[src/rtl/lsu_wb_master.sv]
// rtl/lsu_wb_master.sv - single-beat Wishbone classic bus master behind the load/store unit
module lsu_wb_master #(
  parameter int unsigned TIMEOUT = 255
) (
  input  logic        clk_i,
  input  logic        rst_i,
  input  logic [31:0] lsu_adr_i,
  input  logic [31:0] lsu_dat_i,
  input  logic [3:0]  lsu_sel_i,
  input  logic        lsu_write_enable_i,
  input  logic        lsu_read_enable_i,
  output logic [31:0] lsu_dat_o,
  output logic        lsu_ready_o,
  output logic        lsu_busy_o,
  output logic        lsu_bus_err_o,
  output logic [31:0] wbm_adr_o,
  output logic [31:0] wbm_dat_o,
  output logic [3:0]  wbm_sel_o,
  output logic        wbm_we_o,
  output logic        wbm_cyc_o,
  output logic        wbm_stb_o,
  input  logic [31:0] wbm_dat_i,
  input  logic        wbm_ack_i,
  input  logic        wbm_err_i
);

  localparam logic [1:0] ST_IDLE = 2'd0;
  localparam logic [1:0] ST_BUS  = 2'd1;
  localparam logic [1:0] ST_DONE = 2'd2;

  // Last BUS-cycle count value before the transaction is abandoned.
  localparam logic [15:0] TMO_LAST = 16'(TIMEOUT - 1);

  logic [1:0]  state_q, state_d;
  logic [31:0] adr_q, adr_d;
  logic [31:0] dat_q, dat_d;
  logic [3:0]  sel_q, sel_d;
  logic        we_q, we_d;
  logic        cyc_q, cyc_d;
  logic        stb_q, stb_d;
  logic        busy_q, busy_d;
  logic        ready_q, ready_d;
  logic        bus_err_q, bus_err_d;
  logic [31:0] rdata_q, rdata_d;
  logic [15:0] cnt_q, cnt_d;

  // Next-state logic: latch in IDLE, wait for ack/err/timeout in BUS, pulse ready in DONE.
  always_comb begin
    state_d   = state_q;
    adr_d     = adr_q;
    dat_d     = dat_q;
    sel_d     = sel_q;
    we_d      = we_q;
    cyc_d     = cyc_q;
    stb_d     = stb_q;
    busy_d    = busy_q;
    ready_d   = 1'b0;
    bus_err_d = 1'b0;
    rdata_d   = rdata_q;
    cnt_d     = cnt_q;

    case (state_q)
      ST_IDLE: begin
        if (lsu_write_enable_i || lsu_read_enable_i) begin
          adr_d   = lsu_adr_i;
          dat_d   = lsu_dat_i;
          sel_d   = lsu_sel_i;
          // Write takes precedence when both enables are asserted.
          we_d    = lsu_write_enable_i;
          cyc_d   = 1'b1;
          stb_d   = 1'b1;
          busy_d  = 1'b1;
          cnt_d   = 16'd0;
          state_d = ST_BUS;
        end
      end

      ST_BUS: begin
        cnt_d = cnt_q + 16'd1;
        if (wbm_err_i || wbm_ack_i || (cnt_q == TMO_LAST)) begin
          state_d   = ST_DONE;
          cyc_d     = 1'b0;
          stb_d     = 1'b0;
          we_d      = 1'b0;
          busy_d    = 1'b0;
          ready_d   = 1'b1;
          // An ack only counts as success when err is not raised alongside it.
          bus_err_d = wbm_err_i || !wbm_ack_i;
          if (wbm_ack_i && !wbm_err_i && !we_q) begin
            rdata_d = wbm_dat_i;
          end
        end
      end

      ST_DONE: begin
        // Requests seen here are ignored; the requester is still holding the old one.
        state_d = ST_IDLE;
      end

      default: begin
        state_d = ST_IDLE;
      end
    endcase
  end

  // State and output registers, asynchronously cleared.
  always_ff @(posedge clk_i or negedge rst_i) begin
    if (!rst_i) begin
      state_q   <= ST_IDLE;
      adr_q     <= 32'd0;
      dat_q     <= 32'd0;
      sel_q     <= 4'd0;
      we_q      <= 1'b0;
      cyc_q     <= 1'b0;
      stb_q     <= 1'b0;
      busy_q    <= 1'b0;
      ready_q   <= 1'b0;
      bus_err_q <= 1'b0;
      rdata_q   <= 32'd0;
      cnt_q     <= 16'd0;
    end else begin
      state_q   <= state_d;
      adr_q     <= adr_d;
      dat_q     <= dat_d;
      sel_q     <= sel_d;
      we_q      <= we_d;
      cyc_q     <= cyc_d;
      stb_q     <= stb_d;
      busy_q    <= busy_d;
      ready_q   <= ready_d;
      bus_err_q <= bus_err_d;
      rdata_q   <= rdata_d;
      cnt_q     <= cnt_d;
    end
  end

  assign wbm_adr_o     = adr_q;
  assign wbm_dat_o     = dat_q;
  assign wbm_sel_o     = sel_q;
  assign wbm_we_o      = we_q;
  assign wbm_cyc_o     = cyc_q;
  assign wbm_stb_o     = stb_q;
  assign lsu_busy_o    = busy_q;
  assign lsu_ready_o   = ready_q;
  assign lsu_bus_err_o = bus_err_q;
  assign lsu_dat_o     = rdata_q;

endmodule

[config.mk]
export PLATFORM = asap7
export DESIGN_NAME = lsu_wb_master
export DESIGN_NICKNAME = d
export VERILOG_FILES = /design/src/rtl/lsu_wb_master.sv
export SDC_FILE = /design/constraint.sdc
export NUM_CORES = 1
export LEC_CHECK = 0
export ABC_AREA = 1
export BUFFER_PORTS_ARGS = -buffer_cell BUFx4_ASAP7_75t_R
export CAP_MARGIN = 20
export CORE_MARGIN = 0.75
export CORE_UTILIZATION = 47
export CORNER = TC
export DETAILED_ROUTE_END_ITERATION = 10
export PLACE_DENSITY = 0.88
export SYNTH_ARGS = -nofsm -noshare
export SYNTH_HDL_FRONTEND = slang
export SYNTH_SLANG_ARGS = --single-unit
[constraint.sdc]
# times in ps, capacitances in fF
create_clock -name clk_i -period 250 [get_ports clk_i]
set_input_delay 50 -clock clk_i [delete_from_list [all_inputs] [get_ports clk_i]]
set_output_delay 50 -clock clk_i [all_outputs]
set_load 0.5 [all_outputs]
# ---- Word-level counts from Yosys, hierarchy flattened
# Index checks and enable logic that the tools add are counted.
dict set report classes {
  addsub 1
  n_eq_ne 4
  muxes 14
  n_reduce_logical 16
}
# op count
set op_table {}
lappend op_table {{$pmux W16 S2} 1}
lappend op_table {{$add A16 B1 Y16 const B} 1}
lappend op_table {{$eq A16 B8 Y1 const B} 1}
lappend op_table {{$mux W16} 1}
lappend op_table {{$mux W1} 7}
lappend op_table {{$reduce_and A2 Y1} 3}
lappend op_table {{$reduce_and A3 Y1} 2}
lappend op_table {{$logic_or A1 B1 Y1} 4}
lappend op_table {{$mux W2} 2}
lappend op_table {{$ne A2 B2 Y1 const B} 2}
lappend op_table {{$pmux W1 S2} 2}
lappend op_table {{$pmux W2 S2} 1}
lappend op_table {{$logic_not A1 Y1} 3}
lappend op_table {{$eq A2 B1 Y1 const B} 1}
lappend op_table {{$logic_and A1 B1 Y1} 2}
lappend op_table {{$logic_not A2 Y1} 1}
lappend op_table {{$reduce_bool A2 Y1} 1}
dict set report totals {
  ff_bits 122
  in_bits 106
  out_inout_bits 106
  word_cells 45
}

# ---- Logic depth before layout (Yosys ltp)
dict set report logic_depth {
  word_depth 4
  mapped_depth 8
  depth_no_buf 7
}

# ---- Least setup slack after synthesis
# No wires, ideal clock.
dict set report synth_path {
  path_type {register -> register}
  start {reg cnt_q[0]}
  end {reg cnt_q[9]}
  setup_time_ps 27.9
  t_arrival_ps 217.2
  t_required_ps 222.1
  path_slack_ps 5.0
  stages_incl_launch_ff 7
  n_path_buf 0
  synth_period_minus_slack_ps 245.0
  path_cell_list {DFFASRHQNx1 -> NOR2x1 -> NAND2x1 -> NOR2x1 -> NAND2x1 -> AOI21x1 -> OAI21x1}
}
dict set report synth_via {
  elab_chain_cells 2
}
# item line_no
set synth_rtl {}
lappend synth_rtl {{start: declaration} 45} ;# logic [15:0] cnt_q, cnt_d;
lappend synth_rtl {{start signal: assignment} 133} ;# cnt_q <= cnt_d;
lappend synth_rtl {{$add A16 B1 Y16} 79} ;# cnt_d = cnt_q + 16'd1;
lappend synth_rtl {{$pmux W16 S2} 62} ;# case (state_q)
# Every way passes these cells.
# A chain may end at the register's enable or synchronous reset.

# ---- Worst setup path after layout
dict set report layout_path {
  start {reg state_q[0]}
  end {reg rdata_q[14], in the netlist lsu_dat_o[14]}
}
dict set report layout_via {
  elab_chain_cells 2
}
# item line_no
set layout_rtl {}
lappend layout_rtl {{start: declaration} 34} ;# logic [1:0] state_q, state_d;
lappend layout_rtl {{start signal: assignment} 122} ;# state_q <= state_d;
lappend layout_rtl {{$eq A2 B1 Y1} 62}
lappend layout_rtl {{$reduce_and A3 Y1 (no line)} -}
lappend layout_rtl {{end signal: assignment} 132} ;# rdata_q <= rdata_d;
lappend layout_rtl {{end: declaration} 44} ;# logic [31:0] rdata_q, rdata_d;
# Every way passes these cells.

==> flow_metrics.tcl <==
set metrics [dict create \
    post-route-drc-count 0 \
    crit_chain "INVx3 -> NAND2x2 -> INVx3 -> AND4x2 -> BUFx6f -> NOR2x1 -> AO21x2" \
    finalCritPeriodShare_pct 97.37 \
    avgRoutedWirePerCell_um 1.757 \
    slew_viol_final 0 \
    cp.buffers_inverters 3 \
    fin_skew_ps 4.720 \
    die_h_um 14.75 \
    first_iter_violations 267 \
    switching_share_pct 31.02 \
    period_needed_ps 243.4 \
    grt.overflow.total 0 \
    synth.avg_cell_area_um2 0.1436 \
    drt_wl_total_um 2007 \
    critPathKind "flop to flop" \
    yosysWarnings 1 \
    setup_viol 0 \
    outcome "finished clean" \
    hpwl_um 1368 \
    cts_root_buf "BUFx4" \
    crit_top_cell "INVx3" \
    slew-limit-headroom_pct 65.60 \
    via_per_inst 5.827 \
    routabilityCongestion 0.5748 \
    finalPower_mw 3.196 \
    p_comb_share_pct 48.1 \
    track_usage_pct 11.68 \
    p_leak_nw 94.66 \
    final_common_cell "BUFx4" \
    final_cells 1142 \
    cts_tree "done" \
    seqPwrFrac_pct 32.4 \
    ys_seq_area_share_pct 56.01 \
    die_area_um2 217.7 \
    hold_path.class "primary input to flop" \
    rsz0062_at_grt "yes" \
    route.m3.wl_um 1024 \
    ant_nets 0 \
    grt_util_m4_pct 3.201 \
    critPathRequiredTime_ps 324 \
    cts_made_buffers 17 \
    path_clk_slew_ps 15 \
    htree_levels 4 \
    use_m2_pct 23.97 \
    m3_usage_pct 24.97 \
    rows 48 \
    wl_m2_um 615 \
    start_util_pct 48.15 \
    grt_pass1_vias 6620 \
    setup_tns_ps 0 \
    syn_area_um2 82.57 \
    vias 6655 \
    start_kind "flop" \
    crit_family "simple AND/OR/NAND/NOR gates" \
    syn_inst 575 \
    critPathMaxStageDelay_ps 68 \
    finalHoldViolCount 0 \
    power.internal_mw 2.205 \
    arrival_ps 318 \
    top_usage_layer "M3" \
    placed_cells 1003 \
    io_buffer_count 211 \
    design.core.area_um2 171.5 \
    clockBufferDepth 2 \
    grt_pass1_wl_um 3191 \
    switching_power_mw 0.9914 \
    nNetsFinal 1139 \
    dr_wl_m4_um 227 \
    hold_ws_ps 8.882 \
    ys.flop_type "DFFASRHQNx1" \
    end_kind "flop" \
    clk_latency_ps 82 \
    grt_max_degree 47 \
    antenna_cells 0 \
    crit_path_max_fanout 22 \
    pin_count 212 \
    drive_gt1_share_pct 47.32 \
    p_clk_share_pct 19.5 \
    ys_types 25 \
    synthArstFlopShare_pct 100.0 \
    area_growth_pct 51.88 \
    drv_cap 0 \
    powerDensity_nw_per_um2 25490 \
    worstMarginPinSlew_ps 110.1 \
    ir_drop_mv 8.564 \
    die_w_um 14.75 \
    ys_seq_elements 122 \
    max_freq_mhz 4108 \
    crit_slowest_cell "DFFASRHQNx1" \
    final_cell_mix "BUFx4, INVx1, DFFASRHQNx1, TIEHIx1, BUFx2" \
    clock_sinks 122 \
    first_pass_iters 4 \
]
[sequential cells by signal, indices dropped and copies added, names as in the netlist]
register and flops:
cnt_q 16, lsu_bus_err_o 1, lsu_busy_o 1, lsu_dat_o 32, lsu_ready_o 1, state_q 2
wbm_adr_o 32, wbm_dat_o 32, wbm_sel_o 4, wbm_we_o 1
[worst paths after layout]
| path | start | end | slack, ps | depth (start not counted) |
|---|---|---|---|---|
| max | state_q[0] | lsu_dat_o[14] | 7 | 7 |
| min | wbm_ack_i | lsu_bus_err_o | 9 | 3 |
| max reg2reg | state_q[0] | lsu_dat_o[14] | 7 | 7 |
| min reg2reg | cnt_q[5] | cnt_q[5] | 66 | 1 |
| max in group asynchronous | rst_i | wbm_dat_o[31] | 149 | 4 |
| min in group asynchronous | rst_i | cnt_q[2] | 14 | 3 |
[metal layers]
metal  up-vias  share of wire [%]
M3         487                 51
M4         149                 11
M2        3495                 31
M7           -                  0
M6           0                  0
M1        2524                  -
M5           0                6.9
[worst min-delay path, cell delays in order]
cell and delay, ps:
BUFx2 13, BUFx4 24, AOI211x1 17
[cells by family after synthesis]
family / count (synthesis) / share of synthesized area [%]
other: 1 / 0.05298
and+or+nand+nor: 166 / 18.14
AOI/OAI and AO/OA: 133 / 15.61
buffers and inverters: 153 / 10.19
DFF: 122 / 56.01
[synth_stat cells (2+ instances only)]
cell type	instances	area share [%]
OR3x1	2	0.21
AO21x1	76	8.1
INVx1	123	6.5
NAND2x1	22	2.3
NAND3x1	4	0.78
BUFx2	16	1.4
INVx3	2	0.18
AO21x2	28	3.5
DFFASRHQNx1	122	56
BUFx3	7	0.74
AND2x2	76	8.1
AOI21x1	7	0.99
OAI21x1	10	1.4
OA21x2	8	0.99
BUFx12f	4	1.3
OAI22x1	2	0.35
NOR2x1	58	6.1
[what timing repair did]
item                       CTS  global route
setup buffers                0             3
hold endpoints to repair   133             0
setup endpoints to repair    0            19
resized for setup            0             2
hold buffers               104             0
[layout make-up]
type	instances	area, um^2
Sequential cell	122	46.25
Fill cell	739	46.06
Timing Repair Buffer	345	32.38
Multi-Input combinational cell	299	27.86
Inverter	126	5.613
Tie cell	122	5.336
Clock buffer	21	4.126
Tap cell	96	2.799
Clock inverter	11	1.035
[power groups by stage]
stage	clock network, mW	logic (mW)	registers, mW
final	0.623	1.54	1.04
after global routing	0.649	1.61	1.05
after CTS	0.626	1.52	1.04
after detailed placement	0	1.48	1.05
after global placement	0	1.46	1.04
after floorplan	0	0.901	1.04
[through the flow]
stage	utilization, %	instance area [um^2]	worst slack, ps
floorplan	-	87.86	4.967
global placement	65.54	112.4	14.47
detailed placement	65.54	112.4	10.45
CTS	72.97	125.1	1.985
global route	73.14	125.4	-0.5208
finish	73.14	125.4	6.587
Power figures use the tool's default switching activity.
